--- config.mk ---
export PLATFORM = asap7
export DESIGN_NAME = frame_swap_controller
export DESIGN_NICKNAME = d
export VERILOG_FILES = /design/src/rtl/display_pkg.sv /design/src/rtl/raster_scanner.sv /design/src/rtl/frame_swap_controller.sv
export SDC_FILE = /design/constraint.sdc
export NUM_CORES = 1
export LEC_CHECK = 0
export BUFFER_PORTS_ARGS = -buffer_cell BUFx4_ASAP7_75t_R
export CORE_MARGIN = 1
export CORE_UTILIZATION = 40
export CORNER = BC
export DETAILED_ROUTE_END_ITERATION = 10
export PLACE_DENSITY = 0.66
export SLEW_MARGIN = 0
export SYNTH_ARGS = -nofsm -noshare
export SYNTH_HDL_FRONTEND = slang
export SYNTH_SLANG_ARGS = --single-unit
--- constraint.sdc ---
# times in ps, capacitances in fF
create_clock -name clock -period 220 [get_ports clock]
set_clock_uncertainty 15 [all_clocks]
set_input_delay 11 -clock clock [delete_from_list [all_inputs] [get_ports clock]]
set_output_delay 11 -clock clock [all_outputs]
set_load 3 [all_outputs]
--- src/rtl/display_pkg.sv ---
// display_pkg
// Shared types and sizing constants for the double-buffered display path.
//   pixel_t      : one pixel as stored in the frame buffers
//   BUF_X_BITS   : column counter width (up to 1024 columns)
//   BUF_Y_BITS   : row counter width (up to 512 rows)
//   fsc_state_t  : sequencer states of frame_swap_controller
package display_pkg;

  typedef logic [7:0] pixel_t;

  localparam int BUF_X_BITS = 10;
  localparam int BUF_Y_BITS = 9;

  typedef enum logic [1:0] {
    CLEAR      = 2'd0,
    RENDER     = 2'd1,
    WAIT_VSYNC = 2'd2,
    SWAP       = 2'd3
  } fsc_state_t;

endpackage

--- src/rtl/raster_scanner.sv ---
// raster_scanner
// Raster-order x/y counter. x runs 0..WIDTH-1 and is the inner loop; y runs
// 0..HEIGHT-1. The position wraps back to (0,0) after the last pixel.
// Ports:
//   clock, reset : system clock, asynchronous active-high reset
//   start        : return the position to (0,0); overrides advance
//   advance      : step to the next raster position
//   x, y         : current raster position
//   last         : high while the position is (WIDTH-1, HEIGHT-1)
module raster_scanner
  import display_pkg::*;
#(
  parameter int WIDTH  = 640,
  parameter int HEIGHT = 480
) (
  input  logic                  clock,
  input  logic                  reset,
  input  logic                  start,
  input  logic                  advance,
  output logic [BUF_X_BITS-1:0] x,
  output logic [BUF_Y_BITS-1:0] y,
  output logic                  last
);

  localparam logic [BUF_X_BITS-1:0] X_MAX = BUF_X_BITS'(WIDTH - 1);
  localparam logic [BUF_Y_BITS-1:0] Y_MAX = BUF_Y_BITS'(HEIGHT - 1);

  logic [BUF_X_BITS-1:0] x_q, x_d;
  logic [BUF_Y_BITS-1:0] y_q, y_d;

  always_comb begin
    x_d = x_q;
    y_d = y_q;
    if (start) begin
      x_d = '0;
      y_d = '0;
    end else if (advance) begin
      if (x_q == X_MAX) begin
        x_d = '0;
        y_d = (y_q == Y_MAX) ? '0 : y_q + 1'b1;
      end else begin
        x_d = x_q + 1'b1;
      end
    end
  end

  always_ff @(posedge clock or posedge reset) begin
    if (reset) begin
      x_q <= '0;
      y_q <= '0;
    end else begin
      x_q <= x_d;
      y_q <= y_d;
    end
  end

  assign x    = x_q;
  assign y    = y_q;
  assign last = (x_q == X_MAX) && (y_q == Y_MAX);

endmodule

--- src/rtl/frame_swap_controller.sv ---
// frame_swap_controller
// Owns back-buffer port b of the double-buffered display memory. Arbitrates
// port b between renderer requests and an internal clear engine, and issues
// the buffer swap strobe only at vertical blank after render_done.
// Ports:
//   clock, reset          : system clock, asynchronous active-high reset
//   req_*                 : renderer request (valid/ready handshake)
//   rsp_valid, rsp_data   : read response, one-cycle pulse
//   render_done           : renderer finished the current frame
//   vblank_start          : display entered vertical blank
//   address_b_*, write_*  : registered port b drive to the buffer mux
//   data_b                : port b read data from the buffer mux
//   frame_complete        : swap strobe, one-cycle pulse
//   frame_count           : number of swaps issued (wraps)
//   busy                  : high whenever renderer requests are not accepted
module frame_swap_controller
  import display_pkg::*;
#(
  parameter int     WIDTH         = 640,
  parameter int     HEIGHT        = 480,
  parameter bit     CLEAR_ON_SWAP = 1'b1,
  parameter pixel_t CLEAR_COLOR   = '0
) (
  input  logic         clock,
  input  logic         reset,
  input  logic         req_valid,
  input  logic         req_write,
  input  logic [9:0]   req_x,
  input  logic [9:0]   req_y,
  input  pixel_t       req_data,
  output logic         req_ready,
  output logic         rsp_valid,
  output pixel_t       rsp_data,
  input  logic         render_done,
  input  logic         vblank_start,
  output logic [9:0]   address_b_x,
  output logic [9:0]   address_b_y,
  output logic         write_enable_b,
  output pixel_t       write_data_b,
  input  pixel_t       data_b,
  output logic         frame_complete,
  output logic [15:0]  frame_count,
  output logic         busy
);

  localparam fsc_state_t RESET_STATE = CLEAR_ON_SWAP ? CLEAR : RENDER;

  fsc_state_t  state_q, state_d;
  logic [9:0]  addr_x_q, addr_x_d;
  logic [9:0]  addr_y_q, addr_y_d;
  logic        we_q, we_d;
  pixel_t      wdata_q, wdata_d;
  logic        rd_pend_q, rd_pend_d;
  logic        rd_oor_q, rd_oor_d;
  logic        rsp_valid_q, rsp_valid_d;
  pixel_t      rsp_data_q, rsp_data_d;
  logic        frame_complete_q, frame_complete_d;
  logic [15:0] frame_count_q, frame_count_d;
  logic        busy_q, busy_d;

  logic                  accept;
  logic                  in_range;
  logic                  clear_issue;
  logic                  scan_start;
  logic [BUF_X_BITS-1:0] scan_x;
  logic [BUF_Y_BITS-1:0] scan_y;
  logic                  scan_last;

  assign accept   = (state_q == RENDER) && req_valid;
  assign in_range = ({1'b0, req_x} < 11'(WIDTH)) && ({1'b0, req_y} < 11'(HEIGHT));

  // The SWAP cycle already issues pixel (0,0) so the first clear write lands
  // on port b the cycle after frame_complete, i.e. on the new back buffer.
  assign clear_issue = (state_q == CLEAR) || (CLEAR_ON_SWAP && (state_q == SWAP));

  // Hold the scanner at the origin whenever no clear is in flight.
  assign scan_start = (state_q == RENDER) || (state_q == WAIT_VSYNC);

  raster_scanner #(
    .WIDTH  (WIDTH),
    .HEIGHT (HEIGHT)
  ) u_scanner (
    .clock   (clock),
    .reset   (reset),
    .start   (scan_start),
    .advance (clear_issue),
    .x       (scan_x),
    .y       (scan_y),
    .last    (scan_last)
  );

  always_comb begin
    state_d          = state_q;
    addr_x_d         = addr_x_q;
    addr_y_d         = addr_y_q;
    we_d             = 1'b0;
    wdata_d          = wdata_q;
    rd_pend_d        = 1'b0;
    rd_oor_d         = 1'b0;
    rsp_valid_d      = rd_pend_q;
    rsp_data_d       = rsp_data_q;
    frame_complete_d = 1'b0;
    frame_count_d    = frame_count_q;

    // A pending read completes regardless of the current state.
    if (rd_pend_q) begin
      rsp_data_d = rd_oor_q ? CLEAR_COLOR : data_b;
    end

    if (clear_issue) begin
      addr_x_d = scan_x;
      addr_y_d = {{(10 - BUF_Y_BITS){1'b0}}, scan_y};
      we_d     = 1'b1;
      wdata_d  = CLEAR_COLOR;
    end

    // Out-of-range requests never touch port b; reads answer CLEAR_COLOR.
    if (accept) begin
      rd_pend_d = !req_write;
      rd_oor_d  = !req_write && !in_range;
      if (in_range) begin
        addr_x_d = req_x;
        addr_y_d = req_y;
        we_d     = req_write;
        if (req_write) begin
          wdata_d = req_data;
        end
      end
    end

    case (state_q)
      CLEAR: begin
        if (scan_last) begin
          state_d = RENDER;
        end
      end
      RENDER: begin
        if (render_done) begin
          state_d = WAIT_VSYNC;
        end
      end
      WAIT_VSYNC: begin
        if (vblank_start) begin
          state_d          = SWAP;
          frame_complete_d = 1'b1;
          frame_count_d    = frame_count_q + 16'd1;
        end
      end
      SWAP: begin
        state_d = (CLEAR_ON_SWAP && !scan_last) ? CLEAR : RENDER;
      end
      default: begin
        state_d = RESET_STATE;
      end
    endcase

    busy_d = (state_d != RENDER);
  end

  always_ff @(posedge clock or posedge reset) begin
    if (reset) begin
      state_q          <= RESET_STATE;
      addr_x_q         <= '0;
      addr_y_q         <= '0;
      we_q             <= 1'b0;
      wdata_q          <= '0;
      rd_pend_q        <= 1'b0;
      rd_oor_q         <= 1'b0;
      rsp_valid_q      <= 1'b0;
      rsp_data_q       <= '0;
      frame_complete_q <= 1'b0;
      frame_count_q    <= '0;
      busy_q           <= (RESET_STATE != RENDER);
    end else begin
      state_q          <= state_d;
      addr_x_q         <= addr_x_d;
      addr_y_q         <= addr_y_d;
      we_q             <= we_d;
      wdata_q          <= wdata_d;
      rd_pend_q        <= rd_pend_d;
      rd_oor_q         <= rd_oor_d;
      rsp_valid_q      <= rsp_valid_d;
      rsp_data_q       <= rsp_data_d;
      frame_complete_q <= frame_complete_d;
      frame_count_q    <= frame_count_d;
      busy_q           <= busy_d;
    end
  end

  assign req_ready      = (state_q == RENDER);
  assign rsp_valid      = rsp_valid_q;
  assign rsp_data       = rsp_data_q;
  assign address_b_x    = addr_x_q;
  assign address_b_y    = addr_y_q;
  assign write_enable_b = we_q;
  assign write_data_b   = wdata_q;
  assign frame_complete = frame_complete_q;
  assign frame_count    = frame_count_q;
  assign busy           = busy_q;

endmodule

==> results of run 1 <==
-- worst paths after layout --
| kind | start | end | slack [ps] |
|---|---|---|---|
| setup / recovery | u_scanner.x[2] | u_scanner.y[7] | 4 |
| hold / removal | data_b[5] | rsp_data[5] | 1 |
| setup reg to reg | u_scanner.x[2] | u_scanner.y[7] | 4 |
| hold reg to reg | frame_count[15] | frame_count[15] | 27 |
| max in group asynchronous | reset | u_scanner.x[7] | 131 |
| min in group asynchronous | reset | busy | 2 |
-- metal layers --
metal | global-route usage | routed length (µm) | part of all wire
M7 | 0 | 0 | 0
M6 | 0 | 0 | 0
M2 | 0.185 | 471 | 0.36
M3 | 0.186 | 690 | 0.52
M4 | 0.0171 | 97 | 0.073
M5 | 0.0376 | 65 | 0.049
-- logic make-up after synthesis --
logic type / share of synthesized area
compound gates: 0.143
xor+xnor: 0.0583
buf+inv: 0.0740
flops: 0.537
other cells: 0.000785
simple gates: 0.187
-- layout by cell type, fill, tap and decap left out, drive strengths merged --
cell,netlist,layout
AO22,12,12
AOI21,3,3
OR4,6,6
OR5,6,6
TIEHI,1,79
AND2,31,31
AOI211,9,9
BUF,13,280
AND4,9,9
AND3,19,19
NAND2,10,10
OAI21,4,4
XNOR2,17,17
INV,72,74
XOR2,3,3
NOR2,14,14
AO21,24,24
OA21,9,9
OA211,1,1
OR2,5,5
OR3,11,11
DFFASRHQN,79,79
AO221,6,6
NOR3,1,1
-- state kept, by name (all words and copies together) (netlist names), 2 cells and up --
name and flops:
u_scanner.y 9, address_b_y 10, frame_count 16, address_b_x 10
u_scanner.x 10, state_q 2, write_data_b 8, rsp_data 8
-- power by group through the flow --
| stage | clock network (mW) | registers (mW) | logic [mW] |
|---|---|---|---|
| after floorplan | 0 | 0.665 | 0.649 |
| after global placement | 0 | 0.661 | 0.964 |
| after detailed placement | 0 | 0.664 | 0.970 |
| after CTS | 0.372 | 0.652 | 1.10 |
| after global routing | 0.386 | 0.658 | 1.21 |
| final | 0.367 | 0.652 | 1.16 |
-- stage by stage --
| stage | cells | power [mW] | util | hold slack [ps] | TNS, ps |
|---|---|---|---|---|---|
| after global routing | 798 | 2.25 | 0.626 | 0.245 | 0 |
| final | 798 | 2.18 | 0.626 | 1.27 | 0 |
| after detailed placement | 644 | 1.63 | 0.537 | 15.7 | 0 |
| after CTS | 790 | 2.13 | 0.619 | 0.138 | 0 |
| after global placement | 644 | 1.63 | 0.537 | 15.6 | 0 |
| after floorplan | 443 | 1.31 | - | -3.66 | -7.84 |
-- critical path: stages, from the launching register on --
cell	delay, ps
DFFASRHQNx1_ASAP7_75t_R	46
OR5x2_ASAP7_75t_R	50
NOR3x2_ASAP7_75t_R	12
AND4x1_ASAP7_75t_R	37
AND4x1_ASAP7_75t_R	26
OA21x2_ASAP7_75t_R	16
-- timing repair --
item | 4_1_cts | 5_1_grt
resized for setup | 0 | 3
endpoints found under the hold margin | 66 | 1
setup buffers | 0 | 6
hold buffers | 130 | 1
endpoints found under the setup margin | 0 | 14
-- layout make-up --
class | count | share of cell area
clock buffers | 14 | 0.0192
multi-input cells | 200 | 0.254
clock inverters | 2 | 0.00170
tie cells | 79 | 0.0404
well taps | 86 | 0.0293
flip-flops and latches | 79 | 0.350
repair buffers | 266 | 0.269
inverters | 72 | 0.0370
==> summary.md, run 1 <==
| Metric | Value |
|---|---|
| Setup WS pre-CTS | 7.56 ps |
| Sink Count | 79 |
| Largest net degree at the start of global routing | 35 |
| Ratio of routed vias to standard cells | 5.91 |
| Leading register cell type out of synthesis | DFFASRHQNx1_ASAP7_75t_R |
| Sort of element at the start of the critical path | flop |
| Internal power | 1.40 mW |
| Register cell area after layout | 29.9 µm² |
| Worst-Margin Slew | 78.7 ps |
| Dominant cell type by area after synthesis | DFFASRHQNx1_ASAP7_75t_R |
| Ports placed on the boundary | 99 |
| Row Count | 43 |
| Mapped Cells | 365 |
| Data arrival time of the critical path | 234 ps |
| Total wire length after detailed routing | 1.33 mm |
| Number of filler instances in the final layout | 723 |
| Final HPWL from detailed placement | 916 µm |
| Fraction of layout cells with a size suffix above 1 | 0.492 |
| Final max-slew violation count | 0 |
| Placed cell areas | 73.4 µm² |
| CTS root buf | BUFx4_ASAP7_75t_R |
| Number of buffers on the longest clock path | 2 |
| Clock Power Share | 0.168 |
| Width of the chip | 13.8 µm |
| Combinational cell fraction of total power | 0.532 |
| Number of DRC violations after detailed-routing iteration 0 | 99 |
| First-pass GRT wire length | 2.17 mm |
| Number of H-tree levels | 3 |
| Proportion of register bits with asynchronous set or reset after synthesis | 1.00 |
| Switching part of the total | 0.359 |
| Top cells by count, synth | 79 x DFFASRHQNx1_ASAP7_75t_R, 72 x INVx1_ASAP7_75t_R, 31 x AND2x2_ASAP7_75t_R |
| Share of Yosys cell area claimed by the top area cell type | 0.537 |
| Vertical die dimension | 13.8 µm |
| Type of element capturing the critical path | flop |
| Power density relative to cell area | 25400 nW/µm² |
| Total via count in the routed design | 4713 |
| Leakage | 44.3 nW |
| Count of endpoints failing hold in the final timing report | 0 |
| Synthesis-to-finish area growth | 53.6% |
| Tcrit/Tclk final | 0.983 |
| Number of diodes added for antenna fixing | 0 |
| Proportion of synthesized chip area in sequential cells | 0.537 |
| Yosys warning total | 1 |
| Number of global-route vias before repair | 4630 |
| Clock latency reported for the late side of the worst-skew pair | 47 ps |
| Floorplan Core Area | 137 µm² |
| Net switching power | 0.781 mW |
| Final #Nets | 749 |
| RD Place Congestion | 0.543 |
| Critical Path Fanout Max | 6 |
| Post-route minimum period | 216 ps |
| Inserted Clock Buffers | 9 |
| Seq cells post-synth | 79 |
| Leading cell types by total area after synthesis | DFFASRHQNx1_ASAP7_75t_R 54%, INVx1_ASAP7_75t_R 5.7%, AND2x2_ASAP7_75t_R 4.9%, XNOR2x2_ASAP7_75t_R 4.0%, AO21x1_ASAP7_75t_R 3.8% |
| Non-Filler Cell Area, Final | 85.6 µm² |
| Slew HR | 0.754 |
| Starting density of the core | 0.408 |
| Netlist Area Pre-Place | 55.7 µm² |
| Port Buf Inserts | 98 |
| Area used by multi-input combinational logic | 21.7 µm² |
| Portion of total power attributed to sequential cells | 0.299 |
| Cell count of the worst hold path | 5 |
| Most repeated cell in the gate-level netlist after synthesis | DFFASRHQNx1_ASAP7_75t_R |
| Final setup violation count | 0 |
| Number of detailed-routing iterations run before antenna repair | 4 |
| Drc violations | 0 |
| Clock tree from TritonCTS | built |
| Hold/Removal Path Class | in2reg |
| Total track usage | 0.0871 |
| Synthesized area per cell | 0.153 µm² |
| Count of antenna-violating nets left after detailed routing | 0 |
| Max Freq | 4.62 GHz |
| Grt total ovfl | 0 |
| Outcome | finished, final reports clean |
| RSZ-0062 raised after global routing | false |
| Max cap viols | 0 |
| Worst r2r path cells | 5 |
| Total Die Area | 191 µm² |
| Required arrival time at the worst endpoint | 238 ps |
| Clock input transition at the sequential cells of the worst setup and hold paths | 19 ps |
| Maximum VDD drop | 7570 µV |
| Final WS setup | 3.76 ps |
| Count of unique library cells instantiated by Yosys | 26 |
| Routed wire per std cell | 1.66 µm |
| Setup Crit Path Kind | reg2reg |
(Power assumes the default switching activity.)
==> run 2: changes to the inputs <==
--- a/config.mk
+++ b/config.mk
@@ -8,8 +8,8 @@
 export BUFFER_PORTS_ARGS = -buffer_cell BUFx4_ASAP7_75t_R
 export CORE_MARGIN = 1
-export CORE_UTILIZATION = 40
+export CORE_UTILIZATION = 50
 export CORNER = BC
 export DETAILED_ROUTE_END_ITERATION = 10
-export PLACE_DENSITY = 0.66
+export PLACE_DENSITY = 0.78
 export SLEW_MARGIN = 0
 export SYNTH_ARGS = -nofsm -noshare
--- a/constraint.sdc
+++ b/constraint.sdc
@@ -4,3 +4,3 @@
 set_input_delay 11 -clock clock [delete_from_list [all_inputs] [get_ports clock]]
 set_output_delay 11 -clock clock [all_outputs]
-set_load 3 [all_outputs]
+set_load 5 [all_outputs]
==> summary.md, run 2 (synthesized netlist as in run 1, its figures left out) <==
| Metric | Value |
|---|---|
| Outcome | finished, final reports clean |
| Most common cell after layout, fill and taps aside | BUFx2_ASAP7_75t_R |
| Placed cell areas | 73.3 µm² (about the same) |
| Count of endpoints failing hold in the final timing report | 0 (unchanged) |
| Number of filler instances in the final layout | 454 (-37%) |
| RSZ-0062 raised after global routing | true |
| Setup Crit Path Kind | reg2reg |
| Total Die Area | 158 µm² (-17%) |
| Hold/Removal Path Class | in2reg |
| Final #Nets | 755 (+0.80%) |
| Switching part of the total | 0.392 (+0.0334) |
| Max cap viols | 0 (unchanged) |
| Clock Power Share | 0.139 (-0.029) |
| Routed wire per std cell | 1.74 µm (+4.5%) |
| Ratio of routed vias to standard cells | 6.04 (+2.3%) |
| Largest register FFs | 16 (unchanged) |
| Setup crit start | frame_count[1] |
| Final setup violation count | 0 (unchanged) |
| Sink Count | 79 (unchanged) |
| Maximum VDD drop | 10300 µV (+36%) |
| Clock input transition at the sequential cells of the worst setup and hold paths | 27 ps (+7 ps) |
| CTS root buf | BUFx2_ASAP7_75t_R |
| Port Buf Inserts | 98 (unchanged) |
| Width of the chip | 12.6 µm (-9.0%) |
| Top library cells by usage in the layout, fill and taps aside | 149 x BUFx2_ASAP7_75t_R, 98 x BUFx4_ASAP7_75t_R, 79 x DFFASRHQNx1_ASAP7_75t_R, 79 x TIEHIx1_ASAP7_75t_R, 71 x INVx1_ASAP7_75t_R |
| Final max-slew violation count | 0 (unchanged) |
| Routed length on M3 | 732 µm (+6.1%) |
| Required arrival time at the worst endpoint | 239 ps (about the same) |
| Count of antenna-violating nets left after detailed routing | 0 (unchanged) |
| Type of element capturing the critical path | flop |
| Leakage | 44.3 nW (about the same) |
| Final HPWL from detailed placement | 920 µm (+0.39%) |
| Number of global-route vias before repair | 4634 (+0.086%) |
| Total wire length after detailed routing | 1.38 mm (+3.8%) |
| Pwr Total | 2.16 mW (-0.72%) |
| Length of routed wiring on M2 | 441 µm (-6.4%) |
| Post-route non-filler standard cell count | 793 (-0.63%) |
| Total via count in the routed design | 4790 (+1.6%) |
| Ports placed on the boundary | 99 (unchanged) |
| Floorplan Core Area | 108 µm² (-21%) |
| Power density relative to cell area | 25400 nW/µm² (-0.25%) |
| Portion of total power attributed to sequential cells | 0.301 (+0.002) |
| Tcrit/Tclk final | 0.998 (+0.0154) |
| Number of diodes added for antenna fixing | 0 (unchanged) |
| Grt total ovfl | 0 (unchanged) |
| Total track usage | 0.107 (+0.0200) |
| Cell count of the worst hold path | 5 (unchanged) |
| Worst Min Path Start | data_b[3] |
| Fraction of layout cells with a size suffix above 1 | 0.494 (+0.00215) |
| Slew HR | 0.777 (+0.0226) |
| Row Count | 38 (-12%) |
| WL M4 | 126 µm (+30%) |
| Drc violations | 0 (unchanged) |
| Origin of the critical flop-to-flop path | frame_count[1] |
| Combinational cell fraction of total power | 0.560 (+0.028) |
| Min Hold Slack | 1.84 ps (+0.575 ps) |
| Clock latency reported for the late side of the worst-skew pair | 47 ps (about the same) |
| First-pass GRT wire length | 2.22 mm (+2.3%) |
| Number of detailed-routing iterations run before antenna repair | 4 (unchanged) |
| Data arrival time of the critical path | 239 ps (+4 ps) |
| Max Freq | 4.55 GHz (-1.5%) |
| Synthesis-to-finish area growth | 52.9% |
| Largest net degree at the start of global routing | 32 (-8.6%) |
| Net switching power | 0.848 mW (+8.5%) |
| Worst-Margin Slew | 71.5 ps (-7.22 ps) |
| Post-route minimum period | 220 ps (+3.38 ps) |
| Non-Filler Cell Area, Final | 85.2 µm² (-0.48%) |
| Critical Path Fanout Max | 4 (-2) |
| Number of H-tree levels | 3 (unchanged) |
| Sort of element at the start of the critical path | flop |
| Internal power | 1.31 mW (-5.9%) |
| Placed Cells | 636 (-1.2%) |
| Clock tree from TritonCTS | built |
| Number of buffers on the longest clock path | 2 (unchanged) |
| Number of DRC violations after detailed-routing iteration 0 | 117 (+18%) |
| Inserted Clock Buffers | 9 (unchanged) |
| Worst r2r path cells | 6 (+1) |
| Vertical die dimension | 12.6 µm (-9.0%) |
| RD Place Congestion | 0.568 (+4.6%) |
| Starting density of the core | 0.516 (+0.108) |
-- run 2: cell type report --
type                    instances  area, µm²  area share
multi-input cells             200       21.7       0.254
repair buffers                272       23.4       0.275
flip-flops and latches         79       29.9       0.351
well taps                      76       2.22      0.0260
clock buffers                  15       1.36      0.0159
inverters                      72       3.16      0.0371
tie cells                      79       3.46      0.0406
-- run 2: path summary, 6_finish.rpt --
kind / end / slack [ps]
max: frame_count[14] / 0.4
min: rsp_data[3] / 2
max reg2reg: frame_count[14] / 0.4
min reg2reg: frame_count[15] / 31
max in group asynchronous: frame_count[6] / 131
min in group asynchronous: busy / 4
-- run 2: what timing repair did --
item | CTS | global route
pin swaps | 3 | 9
hold buffers | 128 | 8
setup buffers | 0 | 6
endpoints found under the setup margin | 1 | 8
gates resized for setup | 0 | 3
endpoints found under the hold margin | 66 | 8
-- run 2: power groups by stage --
stage          clock (mW)  combinational, mW  sequential [mW]
5_1_grt             0.317               1.26            0.658
3_3_place_gp            0               1.04            0.661
3_5_place_dp            0               1.05            0.666
2_1_floorplan           0              0.725            0.665
6_report            0.302               1.21            0.650
4_1_cts             0.304               1.19            0.652
-- run 2: through the flow --
stage,setup TNS (ps),utilization,worst slack [ps]
finish,0,0.789,0.381
global route,-7.67,0.789,-2.87
CTS,0,0.778,0.612
detailed placement,0,0.679,3.94
global placement,0,0.679,10.5
floorplan,-7.84,-,-4.16
-- run 2: worst max-delay path, cell delays in order, from the launching register on --
cell                     delay (ps)
DFFASRHQNx1_ASAP7_75t_R          47
OR3x1_ASAP7_75t_R                24
OR5x1_ASAP7_75t_R                43
OR4x1_ASAP7_75t_R                37
BUFx3_ASAP7_75t_R                17
OAI21x1_ASAP7_75t_R               8
AND2x2_ASAP7_75t_R               15
-- run 2: layer usage --
| metal | share of wire | up-vias | global-route usage |
|---|---|---|---|
| M1 | - | 1805 | - |
| M2 | 0.32 | 2573 | 0.224 |
| M3 | 0.53 | 335 | 0.230 |
| M4 | 0.092 | 77 | 0.0202 |
| M5 | 0.054 | 0 | 0.0494 |
| M6 | 0 | 0 | 0 |
| M7 | 0 | - | 0 |
==> run 3: changes to the inputs <==
- ABC_AREA: default -> 1
- PLACE_DENSITY: 0.78 -> 0.77
==> summary.md, run 3 <==
| Metric | Value |
|---|---|
| Outcome | finished, final reports clean |
| Most common cell after layout, fill and taps aside | BUFx2_ASAP7_75t_R |
| RD Place Congestion | 0.548 (-3.4%) |
| Synthesis-to-finish area growth | 46.8% |
| Power density relative to cell area | 25700 nW/µm² (+1.3%) |
| Tcrit/Tclk final | 0.981 (-0.0172) |
| Seq cells post-synth | 79 (unchanged) |
| Total track usage | 0.0993 (-0.00790) |
| Ratio of routed vias to standard cells | 5.81 (-3.9%) |
| Share of Yosys cell area claimed by the top area cell type | 0.470 (-0.0671) |
| Final HPWL from detailed placement | 978 µm (+6.4%) |
| Number of detailed-routing iterations run before antenna repair | 4 (unchanged) |
| Netlist Area Pre-Place | 63.7 µm² (+14%) |
| Number of DRC violations after detailed-routing iteration 0 | 69 (-41%) |
| Dominant cell type by area after synthesis | DFFASRHQNx1_ASAP7_75t_R |
| Max cap viols | 0 (unchanged) |
| Final setup violation count | 0 (unchanged) |
| Data arrival time of the critical path | 233 ps (-6 ps) |
| First-pass GRT wire length | 2.30 mm (+3.6%) |
| Combinational cell fraction of total power | 0.570 (+0.010) |
| Row Count | 41 (+7.9%) |
| Number of global-route vias before repair | 5052 (+9.0%) |
| Port Buf Inserts | 98 (unchanged) |
| Sink Count | 79 (unchanged) |
| Count of antenna-violating nets left after detailed routing | 0 (unchanged) |
| Final #Nets | 834 (+10%) |
| Clock tree from TritonCTS | built |
| Critical Path Fanout Max | 20 (+16) |
| Fraction of layout cells with a size suffix above 1 | 0.440 (-0.0533) |
| Drc violations | 0 (unchanged) |
| Worst-Margin Slew | 135 ps (+63.1 ps) |
| Net switching power | 1.06 mW (+25%) |
| Highest metal layer used by the detailed router | M5 |
| TNS Setup | 0 ps (unchanged) |
| Leading register cell type out of synthesis | DFFASRHQNx1_ASAP7_75t_R |
| CTS root buf | BUFx4_ASAP7_75t_R |
| Portion of total power attributed to sequential cells | 0.275 (-0.026) |
| Slew HR | 0.580 (-0.197) |
| Leakage | 52.5 nW (+19%) |
| Post-route non-filler standard cell count | 879 (+11%) |
| Count of unique library cells instantiated by Yosys | 31 (+19%) |
| Switching part of the total | 0.441 (+0.0493) |
| Starting density of the core | 0.512 (-0.00361) |
| Total via count in the routed design | 5103 (+6.5%) |
| Total wire length after detailed routing | 1.42 mm (+3.3%) |
| Post-route minimum period | 216 ps (-3.78 ps) |
| Ports placed on the boundary | 99 (unchanged) |
| Largest register FFs | 16 (unchanged) |
| Final max-slew violation count | 0 (unchanged) |
| Required arrival time at the worst endpoint | 237 ps (-2 ps) |
| Routed length on M3 | 756 µm (+3.3%) |
| Top cells by count, synth | 87 x INVx1_ASAP7_75t_R, 79 x DFFASRHQNx1_ASAP7_75t_R, 54 x NAND2x1_ASAP7_75t_R |
| Inserted Clock Buffers | 9 (unchanged) |
| Floorplan Core Area | 124 µm² (+15%) |
| Internal power | 1.34 mW (+2.1%) |
| Type of element capturing the critical path | flop |
| Maximum VDD drop | 14500 µV (+41%) |
| Yosys warning total | 1 (unchanged) |
| Number of diodes added for antenna fixing | 0 (unchanged) |
| RSZ-0062 raised after global routing | false |
| Proportion of register bits with asynchronous set or reset after synthesis | 1.00 (unchanged) |
| Setup Crit Path Kind | reg2reg |
| Routed wire per std cell | 1.62 µm (-6.8%) |
| Top library cells by usage in the layout, fill and taps aside | 146 x BUFx2_ASAP7_75t_R, 107 x BUFx4_ASAP7_75t_R, 85 x INVx1_ASAP7_75t_R, 79 x DFFASRHQNx1_ASAP7_75t_R, 79 x TIEHIx1_ASAP7_75t_R |
| Number of buffers on the longest clock path | 2 (unchanged) |
| Width of the chip | 13.3 µm (+5.8%) |
| Vertical die dimension | 13.3 µm (+5.8%) |
| Sort of element at the start of the critical path | flop |
| Clock latency reported for the late side of the worst-skew pair | 47 ps (about the same) |
| Clock Power Share | 0.155 (+0.016) |
| Max Freq | 4.63 GHz (+1.7%) |
| Pwr Total | 2.40 mW (+11%) |
| Proportion of synthesized chip area in sequential cells | 0.470 (-0.0671) |
| Count of endpoints failing hold in the final timing report | 0 (unchanged) |
| Synthesized area per cell | 0.144 µm² (-5.8%) |
| Total Die Area | 177 µm² (+12%) |
| Number of H-tree levels | 3 (unchanged) |
| Most repeated cell in the gate-level netlist after synthesis | INVx1_ASAP7_75t_R |
| Clock input transition at the sequential cells of the worst setup and hold paths | 17 ps (-10 ps) |
| Length of routed wiring on M2 | 484 µm (+9.8%) |
| Mapped Cells | 443 (+21%) |
| Grt total ovfl | 0 (unchanged) |
| Placed Cells | 709 (+11%) |
| Largest net degree at the start of global routing | 36 (+13%) |
| Hold/Removal Path Class | in2async |
| WL M4 | 106 µm (-16%) |
| Leading cell types by total area after synthesis | DFFASRHQNx1_ASAP7_75t_R 47%, NAND2x1_ASAP7_75t_R 7.4%, INVx1_ASAP7_75t_R 6.0%, NOR2x1_ASAP7_75t_R 4.9%, OAI21x1_ASAP7_75t_R 4.4% |
-- run 3: worst max-delay path: stages, from the launching register on --
cell and delay, ps:
DFFASRHQNx1_ASAP7_75t_R 53, INVx1_ASAP7_75t_R 13, NAND2x1_ASAP7_75t_R 17, NAND2x2_ASAP7_75t_R 16, BUFx6f_ASAP7_75t_R 22, AOI21x1_ASAP7_75t_R 17, BUFx6f_ASAP7_75t_R 18, INVx3_ASAP7_75t_R 8
OAI22x1_ASAP7_75t_R 11
-- run 3: final cells by class --
type / instances / area, µm²
inverter: 93 / 4.21
clock buffer: 14 / 1.69
timing repair buffer: 269 / 23.1
clock inverter: 2 / 0.146
tap: 82 / 2.39
multi-input combinational: 261 / 28.5
fill: 586 / 30.9
tie: 79 / 3.46
sequential: 79 / 29.9
-- run 3: path summary, 6_finish.rpt --
kind | from | endpoint | slack [ps] | cells past startpoint
worst min register to register | address_b_y[1] | address_b_y[1] | 23 | 1
worst max register to register | state_q[1] | u_scanner.y[5] | 4 | 8
worst max-delay path | state_q[1] | u_scanner.y[5] | 4 | 8
max in group asynchronous | reset | address_b_y[0] | 111 | 5
worst min-delay path | reset | frame_complete | 0.3 | 4
min in group clock | req_x[0] | address_b_x[0] | 2 | 6
-- run 3: per-layer routing --
| layer | up-vias | global-route usage |
|---|---|---|
| M5 | 0 | 0.0434 |
| M4 | 74 | 0.0248 |
| M7 | - | 0 |
| M1 | 2003 | - |
| M2 | 2752 | 0.201 |
| M6 | 0 | 0 |
| M3 | 274 | 0.217 |
-- run 3: through the flow --
step	utilization	hold WS, ps	setup WS [ps]	cell area, µm²
global placement	0.645	14.3	8.90	80.2
CTS	0.743	0.0272	0.647	92.4
detailed placement	0.645	14.6	4.88	80.2
finish	0.752	0.320	4.16	93.5
global route	0.752	0.265	1.59	93.5
floorplan	-	-4.46	16.2	67.1
-- run 3: cells by family (layout without fill, tap and decap cells) --
| family | count (synthesis) | in the layout | synth area share |
|---|---|---|---|
| XOR/XNOR | 13 | 13 | 0.0327 |
| AND/OR/NAND/NOR | 168 | 168 | 0.269 |
| buffers and inverters | 102 | 378 | 0.0817 |
| AO/OA/AOI/OAI | 80 | 80 | 0.146 |
| other | 1 | 79 | 0.000687 |
| flip-flops | 79 | 79 | 0.470 |
-- run 3: power groups by stage --
stage	registers, mW	logic (mW)	clock network (mW)
4_1_cts	0.660	1.34	0.373
6_report	0.660	1.37	0.372
3_5_place_dp	0.673	1.22	0
5_1_grt	0.666	1.42	0.390
3_3_place_gp	0.670	1.21	0
2_1_floorplan	0.665	0.934	0
-- run 3: timing repair --
item                                   4_1_cts  5_1_grt
gates resized for setup                      0        1
setup buffers                                0        9
setup endpoints to repair                    0       22
endpoints found under the hold margin       75        2
hold buffers                               143        2
